### config.mk
export PLATFORM = ihp-sg13g2
export DESIGN_NAME = alu_muldiv
export DESIGN_NICKNAME = d
export VERILOG_FILES = /design/src/rtl/alu_muldiv.sv
export SDC_FILE = /design/constraint.sdc
export NUM_CORES = 1
export LEC_CHECK = 0
export BUFFER_PORTS_ARGS = -buffer_cell sg13g2_buf_1
export CORE_MARGIN = 20
export CORE_UTILIZATION = 68
export CTS_BUF_LIST = sg13g2_buf_8
export CTS_CLUSTER_DIAMETER = 60
export DETAILED_ROUTE_END_ITERATION = 16
export PLACE_DENSITY = 0.93
export SLEW_MARGIN = 0
export SYNTH_ARGS = -nofsm -noshare
export SYNTH_HDL_FRONTEND = slang
export SYNTH_SLANG_ARGS = --single-unit
### constraint.sdc
create_clock -name i_clock -period 4.8 [get_ports i_clock]
set_input_delay 0.24 -clock i_clock [delete_from_list [all_inputs] [get_ports i_clock]]
set_output_delay 0.24 -clock i_clock [all_outputs]
set_load 0.05 [all_outputs]
### src/rtl/alu_muldiv.sv
// Iterative multiply/divide unit with HI/LO registers (start/busy/done handshake, flush abort).
// Define ALU_MULDIV_DIV_EN to build the restoring divider; otherwise DIV/DIVU are accepted as no-ops.
module alu_muldiv #(
    parameter int NB_REG = 32,
    parameter int NB_OP  = 3
) (
    input  logic              i_clock,
    input  logic              i_reset,
    input  logic              i_start,
    input  logic [NB_OP-1:0]  i_op,
    input  logic [NB_REG-1:0] i_a,
    input  logic [NB_REG-1:0] i_b,
    input  logic              i_flush,
    output logic              o_busy,
    output logic              o_done,
    output logic              o_div_zero,
    output logic [NB_REG-1:0] o_hi,
    output logic [NB_REG-1:0] o_lo
);

    localparam int CNT_W = (NB_REG > 1) ? $clog2(NB_REG) : 1;

    localparam logic [NB_OP-1:0] OP_MULT  = NB_OP'(0);
    localparam logic [NB_OP-1:0] OP_MULTU = NB_OP'(1);
    localparam logic [NB_OP-1:0] OP_DIV   = NB_OP'(2);
    localparam logic [NB_OP-1:0] OP_DIVU  = NB_OP'(3);
    localparam logic [NB_OP-1:0] OP_MTHI  = NB_OP'(4);
    localparam logic [NB_OP-1:0] OP_MTLO  = NB_OP'(5);

`ifdef ALU_MULDIV_DIV_EN
    localparam bit DIV_EN = 1'b1;
`else
    localparam bit DIV_EN = 1'b0;
`endif

    typedef enum logic [1:0] {
        ST_IDLE,
        ST_RUN,
        ST_DONE
    } state_t;

    state_t              state, state_next;
    logic [CNT_W-1:0]    cnt;
    logic [2*NB_REG-1:0] acc;
    logic [NB_REG-1:0]   opnd;
    logic                op_div;
    logic                neg_lo;
    logic                neg_hi;
    logic                div_zero;
    logic [NB_REG-1:0]   hi_q, lo_q;

    // Operand decode at acceptance
    logic              accept, is_mul, is_div, is_signed, goes_run;
    logic              a_neg, b_neg;
    logic [NB_REG-1:0] a_mag, b_mag;

    assign accept    = (state == ST_IDLE) && i_start && !i_flush;
    assign is_mul    = (i_op == OP_MULT) || (i_op == OP_MULTU);
    assign is_div    = (i_op == OP_DIV)  || (i_op == OP_DIVU);
    assign is_signed = (i_op == OP_MULT) || (i_op == OP_DIV);
    assign goes_run  = is_mul || (DIV_EN && is_div);
    assign a_neg     = is_signed && i_a[NB_REG-1];
    assign b_neg     = is_signed && i_b[NB_REG-1];
    assign a_mag     = a_neg ? -i_a : i_a;
    assign b_mag     = b_neg ? -i_b : i_b;

    // Multiply step: acc = {partial product, remaining multiplier bits}
    logic [NB_REG:0]     mul_sum;
    logic [2*NB_REG-1:0] mul_next;

    assign mul_sum  = {1'b0, acc[2*NB_REG-1:NB_REG]} + {1'b0, (acc[0] ? opnd : '0)};
    assign mul_next = {mul_sum, acc[NB_REG-1:1]};

    // Divide step: acc = {partial remainder, dividend bits becoming quotient bits}
    logic [2*NB_REG-1:0] div_next;

`ifdef ALU_MULDIV_DIV_EN
    logic [NB_REG:0] div_shift, div_diff;
    logic            div_ge;

    assign div_shift = acc[2*NB_REG-1:NB_REG-1];
    assign div_diff  = div_shift - {1'b0, opnd};
    assign div_ge    = (div_shift >= {1'b0, opnd});
    // A zero divisor holds the dividend so it can be returned in HI at the end.
    assign div_next  = div_zero ? acc
                     : {(div_ge ? div_diff[NB_REG-1:0] : div_shift[NB_REG-1:0]),
                        acc[NB_REG-2:0], div_ge};
`else
    assign div_next  = acc;
`endif

    logic [2*NB_REG-1:0] step_next;
    logic                last_iter;

    assign step_next = op_div ? div_next : mul_next;
    assign last_iter = (cnt == CNT_W'(NB_REG - 1));

    // NOTE: every signal assigned in always_comb gets a default first, so no path leaves it holding a value (no latch).
    always_comb begin
        state_next = state;
        case (state)
            ST_IDLE: if (accept) state_next = goes_run ? ST_RUN : ST_DONE;
            ST_RUN: begin
                if (i_flush)        state_next = ST_IDLE;
                else if (last_iter) state_next = ST_DONE;
            end
            ST_DONE: state_next = ST_IDLE;
            default: state_next = ST_IDLE;
        endcase
    end

    // NOTE: sequential state uses non-blocking assignments so every register samples pre-edge values.
    always_ff @(posedge i_clock or negedge i_reset) begin
        if (!i_reset) state <= ST_IDLE;
        else          state <= state_next;
    end

    always_ff @(posedge i_clock or negedge i_reset) begin
        if (!i_reset) begin
            cnt      <= '0;
            acc      <= '0;
            opnd     <= '0;
            op_div   <= 1'b0;
            neg_lo   <= 1'b0;
            neg_hi   <= 1'b0;
            div_zero <= 1'b0;
            hi_q     <= '0;
            lo_q     <= '0;
        end else if (accept) begin
            cnt      <= '0;
            acc      <= {{NB_REG{1'b0}}, (is_mul ? b_mag : a_mag)};
            opnd     <= is_mul ? a_mag : b_mag;
            op_div   <= is_div;
            neg_lo   <= a_neg ^ b_neg;
            neg_hi   <= is_mul ? (a_neg ^ b_neg) : a_neg;
            div_zero <= DIV_EN && is_div && (i_b == '0);
            if (i_op == OP_MTHI) hi_q <= i_a;
            if (i_op == OP_MTLO) lo_q <= i_a;
        end else if (state == ST_RUN && !i_flush) begin
            acc <= step_next;
            cnt <= cnt + CNT_W'(1);
            if (last_iter) begin
                if (!op_div) begin
                    {hi_q, lo_q} <= neg_lo ? -step_next : step_next;
                end else if (div_zero) begin
                    lo_q <= '1;
                    hi_q <= neg_hi ? -step_next[NB_REG-1:0] : step_next[NB_REG-1:0];
                end else begin
                    lo_q <= neg_lo ? -step_next[NB_REG-1:0] : step_next[NB_REG-1:0];
                    hi_q <= neg_hi ? -step_next[2*NB_REG-1:NB_REG]
                                   : step_next[2*NB_REG-1:NB_REG];
                end
            end
        end
    end

    // A flush in the DONE cycle suppresses the completion pulse; the write already happened.
    assign o_busy     = (state != ST_IDLE);
    assign o_done     = (state == ST_DONE) && !i_flush;
    assign o_div_zero = o_done && div_zero;
    assign o_hi       = hi_q;
    assign o_lo       = lo_q;

endmodule

==> metrics.md, run 1 <==
| Metric | Value |
|---|---|
| Status | `finished with violations` |
| Failing checks | `fanout limit` |
| GP Congestion | `0.545` |
| Worst Max-Slew Pin Slew | `0.675 ns` |
| Root Buffer | `buf_8` |
| Worst Setup Start Kind | `register` |
| CP Data Arrival Time | `3.83 ns` |
| Synth Cell Area | `29200 µm²` |
| Via Count | `18200` |
| Depth of the CTS H-tree | `5` |
| Gr ovfl total | `0` |
| Ports | `138` |
| Post-DRT Antenna Nets | `0` |
| PortBufs | `136` |
| Metal3 wire length | `30.3 mm` |
| Number of hold violations in the final report | `0` |
| Leakage Power | `958 nW` |
| Pwr per Cell Area | `196 nW/µm²` |
| Seq/Total Area, Yosys | `28.5%` |
| Critical path cell sequence | `buf_1, buf_1, buf_1, buf_1, buf_1, nand4_1, o21ai_1, nor3_1, a22oi_1, buf_1, nor2_1, a21oi_1, xnor2_1, o21ai_1, a221oi_1, nand4_1, or2_2, nor4_1, a21oi_1, o21ai_1` |
| Post-Place Cells | `2337` |
| DP Area | `28700 µm²` |
| CTS Hold Bufs | `0` |
| Hold Crit Start | `i_a[24]` |
| Antenna Cells | `0` |
| # rows | `54` |
| Maximum vdd drop | `3150 µV` |
| Hold crit path type | `in -> reg` |
| Tcrit/Tclk final | `76.0%` |
| Non-filler cells, final | `2396` |
| Total Wirelength | `76.6 mm` |
| Initial DRC count | `1916` |
| Chip width | `247 µm` |
| CP bufs+invs | `6` |
| Setup crit end kind | `register` |
| First-pass GRT wire length | `116 mm` |
| Design area | `29900 µm²` |
| Worst EP required | `4.98 ns` |
| RSZ-0062 raised after global routing | `false` |
| Share of post-route cells with drive strength above 1 | `3.63%` |
| Mapped Nets | `2376` |
| Worst R2R Path Depth | `20` |
| Fin Setup TNS | `0 ns` |
| Hold Path Depth | `3` |
| Initial Util | `69.2%` |
| Metal2 Wirelength | `33.2 mm` |
| Die area | `61100 µm²` |
| Slew Viols, Final | `0` |
| Clk sinks | `170` |
| Die H | `247 µm` |
| Levels on crit path | `20` |
| Layout Nets | `2459` |
| Max-fanout violation count | `1` |
| CTS resizes | `0` |
| RR Endpoint | `o_hi[31]` |
| Reg2reg setup slack | `1.15 ns` |
| Clock Skew | `0.0122 ns` |
| Most used cell, CP | `buf_1` |
| Number of vias per cell | `7.59` |
| N_taps | `0` |
| Clk Latency, worst-skew pair | `0.32 ns` |
| Hold Path End | `o_lo[24]` |
| CTS tree | `done` |
| Pre-CTS setup slack | `1.41 ns` |
| Most common cell after layout, fill and taps aside | `buf_1` |
| R2r startpoint | `acc[0]` |
| Crit path kind | `reg -> reg` |
| Ys flop type | `dfrbpq_1` |
| Highest-delay cell along the critical path | `a221oi_1` |
| Clock transition at path regs | `0.03 ns` |
| CTS Buf Count | `49` |
| Rel. slew slack | `73.1%` |
| Total Power | `5.86 mW` |
| Synthesized area per cell | `12.7 µm²` |
| DRC viols | `0` |
| Tmin final | `3.65 ns` |
| Critical path's top delay family | `buffers and inverters` |
| Max Fclk | `0.274 GHz` |
| Synth unique cells | `43` |
| Final setup margin | `1.15 ns` |
| Fin util | `70.7%` |
| Setup Buffers After CTS | `0` |
| Vias in the first global route | `16200` |
| CP peak stage delay | `0.26 ns` |
| Initial antenna violation count | `0` |
| Number of iterations in the first detailed-routing pass | `5` |
| Warnings from Yosys | `1` |
| WL/cell | `32.0 µm` |
| Largest net degree at the start of global routing | `17` |
| Syn Inst Count | `2305` |
| Synth Register Bits | `170` |
| Core footprint | `42200 µm²` |
| Wire length on Metal4 | `12.2 mm` |
| Final Setup Violations | `0` |
| Crit-path max FO | `8` |
| Max Cap Viol | `0` |
| Area Overhead vs Synth | `2.25%` |
| Leading cell types in the layout, fill and taps excluded | `343 x buf_1, 267 x nand2_1, 242 x o21ai_1` |
| CTS Buffer Depth | `3` |
| WHS | `0.205 ns` |
| Detail Placement HPWL | `60.1 mm` |
| Gr usage total | `16.2%` |
[where the power goes]
group	internal [mW]	switching, mW	total [mW]
clock network	0.754	0.472	1.23
logic	0.665	1.38	2.05
registers	2.37	0.225	2.59
[synth_stat cells, types with 2 or more instances]
master    count  share of area [%]
buf_1       213                5.3
and2_1       57                1.8
nand2b_1     33                1.0
inv_1        80                1.5
nand3b_1      7               0.30
a21oi_2       2              0.099
inv_2         4              0.099
a21oi_1     225                7.0
buf_8        21                1.7
a21o_1       28                1.2
dfrbpq_1    170                 29
or4_1         6               0.30
nor2_1      240                6.0
buf_4        29                1.4
nor4_2       11               0.82
a22oi_1      44                1.6
nand4_1      22               0.82
nand2_2       3               0.11
or4_2         2               0.11
and4_1        7               0.35
nand2_1     267                6.6
and3_1       11               0.48
or2_2         2              0.075
a221oi_1     62                3.1
nor3_1       65                2.0
xnor2_1     106                5.3
nor3_2        5               0.28
buf_16        4               0.62
nand3_1      63                2.0
or3_2         3               0.15
mux2_1       61                3.8
xor2_1       65                3.2
nor2b_1      33                1.0
nor4_1       15               0.56
nor2_2        3               0.11
o21ai_1     242                7.5
or3_1        13               0.57
or2_1        33                1.0
buf_2        44                1.4
[logic make-up (layout without fill, tap and decap cells)]
family	after synthesis	count (layout)	synth area share, %
muxes	62	62	3.86
AOI/OAI and AO/OA	603	603	20.5
buffers and inverters	395	486	12.0
and+or+nand+nor	903	903	26.5
xor gates and xnor gates	171	171	8.50
other	1	1	0.0249
DFF	170	170	28.5
[tightest hold or removal path, cell delays in order]
cell,delay (ns)
buf_1,0.10
a21oi_1,0.08
a21oi_1,0.06
[registers in the layout (all words and copies together), names as in the netlist]
name	cells
cnt	5
o_hi	32
neg_lo	1
opnd	32
state	2
o_lo	32
neg_hi	1
acc	64
op_div	1
[routing by layer]
layer,part of all wire (%),track usage (%)
Metal5,1.3,0.327
Metal3,40,22.7
Metal2,43,41.2
Metal4,16,3.04
[layout make-up]
type                    count  area [µm²]
repair buffers            343        2490
inverters                  84         464
tie cells                   1        7.26
flip-flops and latches    170        8330
multi-input cells        1739       17400
clock inverters            10        54.4
clock buffers              49        1160
fillers                  1939       12400
[worst max path at each step]
stage / slack (ns) / to / from
global placement: 1.60 / o_hi[31] / acc[0]
finish: 1.15 / o_hi[31] / acc[0]
floorplan: 2.33 / o_hi[28] / acc[0]
CTS: 1.34 / o_hi[30] / acc[0]
global route: 0.97 / o_hi[28] / op_div
detailed placement: 1.41 / o_hi[31] / acc[0]
(Power assumes the default switching activity.)
==> run 2, diff against run 1 <==
CORE_UTILIZATION = 57   (was 68)
PLACE_DENSITY = 0.83   (was 0.93)
clock period = 3 ns   (was 4.8 ns; I/O delays follow)
==> run 2 against run 1 <==
  * The flow still finishes with violations (fanout limit)
  * Largest power group unchanged
  * Sequential power increased by 60%
  * Register-to-register slack worse by 1.0 ns
  * Via count fell by 1.4%
  * Critical path type unchanged
  * Worst setup slack worse by 1.0 ns
  * Highest routed layer unchanged
  * Hold slack got worse by 0.10 ns
  * Critical endpoint is now o_hi[27]
  * Clock skew grew 0.0027 ns
==> metrics.md, run 2 (synthesis results as in run 1) <==
| Metric | Value |
|---|---|
| Clock Skew | `0.0149 ns (was 0.0122 ns)` |
| Max-fanout violation count | `1 (unchanged)` |
| Clock transition at path regs | `0.03 ns (about the same)` |
| Largest register FFs | `64 (unchanged)` |
| Max Fclk | `0.345 GHz (was 0.274 GHz)` |
| Antenna Cells | `0 (unchanged)` |
| Crit-path max FO | `8 (unchanged)` |
| Vias in the first global route | `16200 (about the same)` |
| Hold Path Depth | `3 (unchanged)` |
| Die area | `70900 µm² (was 61100 µm²)` |
| PortBufs | `136 (unchanged)` |
| Wire length on Metal4 | `10.5 mm (was 12.2 mm)` |
| Failing checks | `fanout limit (unchanged)` |
| Ports | `138 (unchanged)` |
| Most common cell after layout, fill and taps aside | `buf_1 (unchanged)` |
| Final setup margin | `0.104 ns (was 1.15 ns)` |
| Pwr per Cell Area | `309 nW/µm² (was 196 nW/µm²)` |
| Status | `finished with violations (unchanged)` |
| Depth of the CTS H-tree | `5 (unchanged)` |
| Leading cell types in the layout, fill and taps excluded | `405 x buf_1, 267 x nand2_1, 242 x o21ai_1 (was 343 x buf_1, 267 x nand2_1, 242 x o21ai_1)` |
| Metal2 Wirelength | `34.7 mm (was 33.2 mm)` |
| Worst Max-Slew Pin Slew | `0.466 ns (was 0.675 ns)` |
| Number of hold violations in the final report | `0 (unchanged)` |
| R2r startpoint | `op_div (was acc[0])` |
| Fin util | `60.8% (was 70.7%)` |
| Hold crit path type | `in -> reg (unchanged)` |
| Number of vias per cell | `7.24 (was 7.59)` |
| Worst R2R Path Depth | `17 (was 20)` |
| N_taps | `0 (unchanged)` |
| Rel. slew slack | `81.4% (was 73.1%)` |
| Pint | `6.13 mW (was 3.78 mW)` |
| Metal3 wire length | `32.3 mm (was 30.3 mm)` |
| Initial DRC count | `1681 (was 1916)` |
| CTS tree | `done (unchanged)` |
| Area Overhead vs Synth | `4.88% (was 2.25%)` |
| Maximum vdd drop | `7360 µV (was 3150 µV)` |
| Clk Latency, worst-skew pair | `0.31 ns (was 0.32 ns)` |
| Root Buffer | `buf_8 (unchanged)` |
| CP Data Arrival Time | `3.09 ns (was 3.83 ns)` |
| Via Count | `17900 (was 18200)` |
| Hold Path End | `op_div (was o_lo[24])` |
| Gr ovfl total | `0 (unchanged)` |
| Switching share of power | `35.3% (was 35.5%)` |
| CTS Buf Count | `49 (unchanged)` |
| Fin Setup TNS | `0 ns (unchanged)` |
| Worst Setup Start Kind | `register (unchanged)` |
| Die H | `266 µm (was 247 µm)` |
| Slew Viols, Final | `0 (unchanged)` |
| Layout Nets | `2541 (was 2459)` |
| Total Wirelength | `77.7 mm (was 76.6 mm)` |
| WL/cell | `31.3 µm (was 32.0 µm)` |
| RSZ-0062 raised after global routing | `true (was false)` |
| Reg2reg setup slack | `0.10 ns (was 1.15 ns)` |
| Tcrit/Tclk final | `96.5% (was 76.0%)` |
| Max Cap Viol | `0 (unchanged)` |
| Crit path kind | `reg -> reg (unchanged)` |
| Core footprint | `50400 µm² (was 42200 µm²)` |
| Psw | `3.35 mW (was 2.08 mW)` |
| Gr usage total | `14.1% (was 16.2%)` |
| Setup crit end kind | `register (unchanged)` |
| Gate power share | `35.7% (was 34.9%)` |
| DRC viols | `0 (unchanged)` |
| Pre-CTS setup slack | `-0.127 ns (was 1.41 ns)` |
| Leakage Power | `1380 nW (was 958 nW)` |
| CTS Buffer Depth | `3 (unchanged)` |
| Final Setup Violations | `0 (unchanged)` |
| Clk sinks | `170 (unchanged)` |
| RR Endpoint | `o_hi[27] (was o_hi[31])` |
| WHS | `0.101 ns (was 0.205 ns)` |
| Top sig layer | `Metal5 (unchanged)` |
| Number of iterations in the first detailed-routing pass | `5 (unchanged)` |
| Non-filler cells, final | `2478 (was 2396)` |
| CTS Hold Bufs | `0 (unchanged)` |
| Share of post-route cells with drive strength above 1 | `4.68% (was 3.63%)` |
| Fill cells | `2762 (was 1939)` |
| Design area | `30600 µm² (was 29900 µm²)` |
| Clock share of power | `20.5% (was 20.9%)` |
| Seq pwr share | `43.8% (was 44.2%)` |
| Initial Util | `57.9% (was 69.2%)` |
| Chip width | `266 µm (was 247 µm)` |
| Most flop-heavy register | `acc (unchanged)` |
| GP Congestion | `0.576 (was 0.545)` |
| # rows | `59 (was 54)` |
| Post-DRT Antenna Nets | `0 (unchanged)` |
| Total Power | `9.48 mW (was 5.86 mW)` |
| Initial antenna violation count | `0 (unchanged)` |
| Post-Place Cells | `2390 (was 2337)` |
| Tmin final | `2.90 ns (was 3.65 ns)` |
| Hold Crit Start | `i_op[1] (was i_a[24])` |
| First-pass GRT wire length | `116 mm (about the same)` |
| Largest net degree at the start of global routing | `17 (unchanged)` |
| Worst EP required | `3.19 ns (was 4.98 ns)` |
| Detail Placement HPWL | `63.5 mm (was 60.1 mm)` |
| DP Area | `29100 µm² (was 28700 µm²)` |
-- run 2: changes by cell type in the layout (fill, tap and decap cells not counted), moves of 2 or more --
cell and delta:
nor3_1 -3, nor3_2 +3, buf_1 +62, buf_2 +11, buf_8 +4, nor4_1 -2, nor4_2 +2, buf_4 +5
-- run 2: power groups by stage --
stage / Clock [mW] / Sequential [mW] / Combinational [mW]
after detailed placement: 0 / 4.16 / 3.26
after CTS: 1.92 / 4.14 / 3.30
after global routing: 2.02 / 4.20 / 3.63
after global placement: 0 / 4.14 / 3.19
final: 1.94 / 4.15 / 3.39
after floorplan: 0 / 4.44 / 2.18
-- run 2: worst max path at each step --
stage,endpoint,cells past startpoint,startpoint
detailed placement,o_hi[22],19,acc[0]
global placement,o_hi[22],15,opnd[1]
CTS,o_hi[27],20,acc[0]
global route,o_hi[22],15,opnd[1]
floorplan,o_hi[28],22,acc[0]
finish,o_hi[27],17,op_div
-- run 2: final cells by class --
type	count	area (µm²)	share of cell area (%)
clock inverter	10	54.4	0.178
tie	1	7.26	0.0237
timing repair buffer	425	3210	10.5
sequential	170	8330	27.2
inverter	84	464	1.52
multi-input combinational	1739	17400	56.8
clock buffer	49	1160	3.77
-- run 2: metal layers --
layer | track usage, % | vias up
Metal2 | 34.7 | 8270
Metal4 | 2.36 | 28
Metal1 | - | 8236
Metal5 | 0 | -
Metal3 | 20.9 | 1403
-- run 2: what timing repair did --
action,4_1_cts,5_1_grt
pin swaps,4,23
endpoints found under the setup margin,11,22
setup buffers,3,26
gates resized for setup,2,14
-- run 2: worst max-delay path: stages (launching register included) --
cell,delay [ns]
dfrbpq_1,0.20
buf_8,0.10
buf_4,0.10
inv_1,0.23
buf_1,0.18
buf_1,0.23
nor2_1,0.08
or3_1,0.22
nand2b_1,0.17
nor3_2,0.17
nand2_1,0.14
nor4_1,0.19
buf_2,0.16
buf_2,0.12
a21oi_1,0.09
xnor2_1,0.13
o21ai_1,0.15
mux2_1,0.13
==> run 3, diff against run 2 <==
ABC_AREA = 1   (was unset)
CORE_UTILIZATION = 56   (was 57)
==> run 3 against run 2 <==
  * The run ends with fanout limit, setup timing unresolved
  * Utilization is 11 points higher
  * Wire length is 3.4% lower
  * Cell area is 5.0% lower
  * Critical endpoint is now o_hi[28]
==> metrics.md, run 3 <==
| Metric | Value |
|---|---|
| Most flop-heavy register | `acc (unchanged)` |
| Metal3 wire length | `29.5 mm (was 32.3 mm)` |
| Hold crit path type | `in -> reg (unchanged)` |
| Chip width | `244 µm (was 266 µm)` |
| CTS Buffer Depth | `3 (unchanged)` |
| Area contributors post-synth | `dfrbpq_1 36%, nand2_1 9.1%, o21ai_1 7.4% (was dfrbpq_1 29%, o21ai_1 7.5%, a21oi_1 7.0%)` |
| Clock Skew | `0.00920 ns (was 0.0149 ns)` |
| N_taps | `0 (unchanged)` |
| Clock transition at path regs | `0.03 ns (about the same)` |
| Maximum vdd drop | `11400 µV (was 7360 µV)` |
| Final setup margin | `-0.915 ns (was 0.104 ns)` |
| Total Power | `13.2 mW (was 9.48 mW)` |
| Ports | `138 (unchanged)` |
| Post-DRT Antenna Nets | `0 (unchanged)` |
| # rows | `53 (was 59)` |
| R2r startpoint | `acc[1] (was op_div)` |
| Worst R2R Path Depth | `52 (was 17)` |
| Initial DRC count | `1983 (was 1681)` |
| Root Buffer | `buf_8 (unchanged)` |
| Most used cell, CP | `nor2_2` |
| First-pass GRT wire length | `104 mm (was 116 mm)` |
| Max-fanout violation count | `1 (unchanged)` |
| Fin Setup TNS | `-29.41 ns (was 0 ns)` |
| Area leader, netlist | `dfrbpq_1 (unchanged)` |
| Worst Max-Slew Pin Slew | `0.561 ns (was 0.466 ns)` |
| Wire length on Metal4 | `13.1 mm (was 10.5 mm)` |
| Ys flop type | `dfrbpq_1 (unchanged)` |
| Hold Crit Start | `i_op[2] (was i_op[1])` |
| Vias in the first global route | `14500 (was 16200)` |
| CTS Buf Count | `49 (unchanged)` |
| RR Endpoint | `o_hi[28] (was o_hi[27])` |
| Tcrit/Tclk final | `131% (was 96.5%)` |
| Most common cell after layout, fill and taps aside | `buf_1 (unchanged)` |
| Warnings from Yosys | `1 (unchanged)` |
| Top-count cell post-synth | `nand2_1 (unchanged)` |
| Setup crit end kind | `register (unchanged)` |
| GP Congestion | `0.635 (was 0.576)` |
| Synth Register Bits | `170 (unchanged)` |
| Initial Util | `57.1% (was 57.9%)` |
| CP Data Arrival Time | `4.09 ns (was 3.09 ns)` |
| Pre-CTS setup slack | `-0.638 ns (was -0.127 ns)` |
| Synth Cell Area | `23200 µm² (was 29200 µm²)` |
| Die H | `244 µm (was 266 µm)` |
| Hold Path Depth | `3 (unchanged)` |
| Synth top area share | `35.9% (was 28.5%)` |
| Design area | `29100 µm² (was 30600 µm²)` |
| Detail Placement HPWL | `56.4 mm (was 63.5 mm)` |
| Max Fclk | `0.255 GHz (was 0.345 GHz)` |
| Synthesized area per cell | `12.1 µm² (was 12.7 µm²)` |
| CP peak stage delay | `0.18 ns (was 0.23 ns)` |
| Largest register FFs | `64 (unchanged)` |
| Final Setup Violations | `49 (was 0)` |
| Clk sinks | `170 (unchanged)` |
| Total Wirelength | `75.0 mm (was 77.7 mm)` |
| Metal2 Wirelength | `31.9 mm (was 34.7 mm)` |
| Share of post-route cells with drive strength above 1 | `11.5% (was 4.68%)` |
| Pwr per Cell Area | `452 nW/µm² (was 309 nW/µm²)` |
| WL/cell | `29.6 µm (was 31.3 µm)` |
| Seq/Total Area, Yosys | `35.9% (was 28.5%)` |
| Number of hold violations in the final report | `0 (unchanged)` |
| Crit path kind | `reg -> reg (unchanged)` |
| Synth cell count leaders | `291 x nand2_1, 275 x inv_1, 227 x nor2_1, 189 x o21ai_1, 170 x dfrbpq_1 (was 267 x nand2_1, 242 x o21ai_1, 240 x nor2_1, 225 x a21oi_1, 213 x buf_1)` |
| Hold Path End | `op_div (unchanged)` |
| Area Overhead vs Synth | `25.3% (was 4.88%)` |
| Fin util | `71.6% (was 60.8%)` |
| Leakage Power | `924 nW (was 1380 nW)` |
| Core footprint | `40700 µm² (was 50400 µm²)` |
| CTS Hold Bufs | `0 (unchanged)` |
| RSZ-0062 raised after global routing | `true (unchanged)` |
| Worst Setup Start Kind | `register (unchanged)` |
| Largest net degree at the start of global routing | `17 (unchanged)` |
| Failing checks | `fanout limit, setup timing (was fanout limit)` |
| DRC viols | `0 (unchanged)` |
| Crit-path max FO | `4 (was 8)` |
| PortBufs | `136 (unchanged)` |
| DP Area | `26600 µm² (was 29100 µm²)` |
| CTS tree | `done (unchanged)` |
| Rel. slew slack | `77.6% (was 81.4%)` |
| Max Cap Viol | `0 (unchanged)` |
| Synth unique cells | `34 (was 43)` |
| Gr usage total | `15.5% (was 14.1%)` |
| Status | `finished with violations (unchanged)` |
| Die area | `59400 µm² (was 70900 µm²)` |
| Initial antenna violation count | `0 (unchanged)` |
| Gr ovfl total | `0 (unchanged)` |
| Antenna Cells | `0 (unchanged)` |
| Number of vias per cell | `6.60 (was 7.24)` |
| Layout Nets | `2601 (was 2541)` |
| Reg2reg setup slack | `-0.92 ns (was 0.10 ns)` |
| Clk Latency, worst-skew pair | `0.31 ns (about the same)` |
| Tmin final | `3.92 ns (was 2.90 ns)` |
| Via Count | `16800 (was 17900)` |
| Worst EP required | `3.18 ns (was 3.19 ns)` |
| Depth of the CTS H-tree | `5 (unchanged)` |
| Syn Inst Count | `1927 (was 2305)` |
| Mapped Nets | `1998 (was 2376)` |
| Leading cell types in the layout, fill and taps excluded | `640 x buf_1, 274 x inv_1, 232 x nand2_1 (was 405 x buf_1, 267 x nand2_1, 242 x o21ai_1)` |
| Number of iterations in the first detailed-routing pass | `5 (unchanged)` |
| Slew Viols, Final | `0 (unchanged)` |
| Highest-delay cell along the critical path | `dfrbpq_1 (was inv_1)` |
## run 3: changes by cell type in the layout (fill, tap and decap cells not counted), sizes merged, moves of 46 or more
cell   delta
a21oi    -62
o21ai    -53
buf     +257
xor2     -46
inv     +205
mux2     -54
xnor2    -50
## run 3: cell families (layout without fill, tap and decap cells)
logic type      after synthesis  after routing  synth area share [%]
simple gates                787            787                  27.4
other cells                   1              1                0.0313
buf+inv                     419           1030                  11.3
xor+xnor                     75             75                  4.69
flops                       170            170                  35.9
compound gates              467            467                  20.0
mux                           8              8                 0.625
## run 3: layout make-up
class	instances	area (µm²)
Clock buffer	49	1160
Clock inverter	10	54.4
Fill cell	1822	11600
Inverter	289	1650
Multi-Input combinational cell	1337	12800
Sequential cell	170	8330
Tie cell	1	7.26
Timing Repair Buffer	682	5070
## run 3: metal layers
metal	global-route usage [%]	part of all wire [%]
Metal5	0	0.71
Metal4	3.11	17
Metal3	22.7	39
Metal2	38.1	42
## run 3: where the power goes
part | switching (mW) | internal, mW
Sequential | 0.478 | 4.34
Clock | 0.742 | 1.21
Combinational | 4.26 | 2.14
## run 3: worst max path at each step
stage                       from  endpoint  slack, ns  cells after the start
after global placement    op_div  o_hi[24]      -0.44                     49
after CTS                 op_div  o_hi[26]      -0.60                     49
after detailed placement  op_div  o_hi[25]      -0.64                     49
after global routing      acc[0]  o_hi[28]      -1.09                     40
final                     acc[1]  o_hi[28]      -0.92                     52
after floorplan           op_div  o_hi[26]      -0.53                     51
## run 3: through the flow
step	instances	hold WS [ns]
6_report	2538	0.103
2_1_floorplan	1927	0.247
3_3_place_gp	2388	0.272
3_5_place_dp	2388	0.281
4_1_cts	2474	0.0806
5_1_grt	2538	0.0888
## run 3: repair_timing
item	4_1_cts	5_1_grt
endpoints found under the setup margin	48	67
setup buffers	27	69
gates resized for setup	43	122
pin swaps	13	46
## run 3: worst max-delay path: cells and delay by family (launching register included)
kind | cells | cell delay, ns
buffers and inverters | 15 | 0.80
AO/OA/AOI/OAI | 2 | 0.15
AND/OR/NAND/NOR | 35 | 2.62
flip-flops | 1 | 0.18
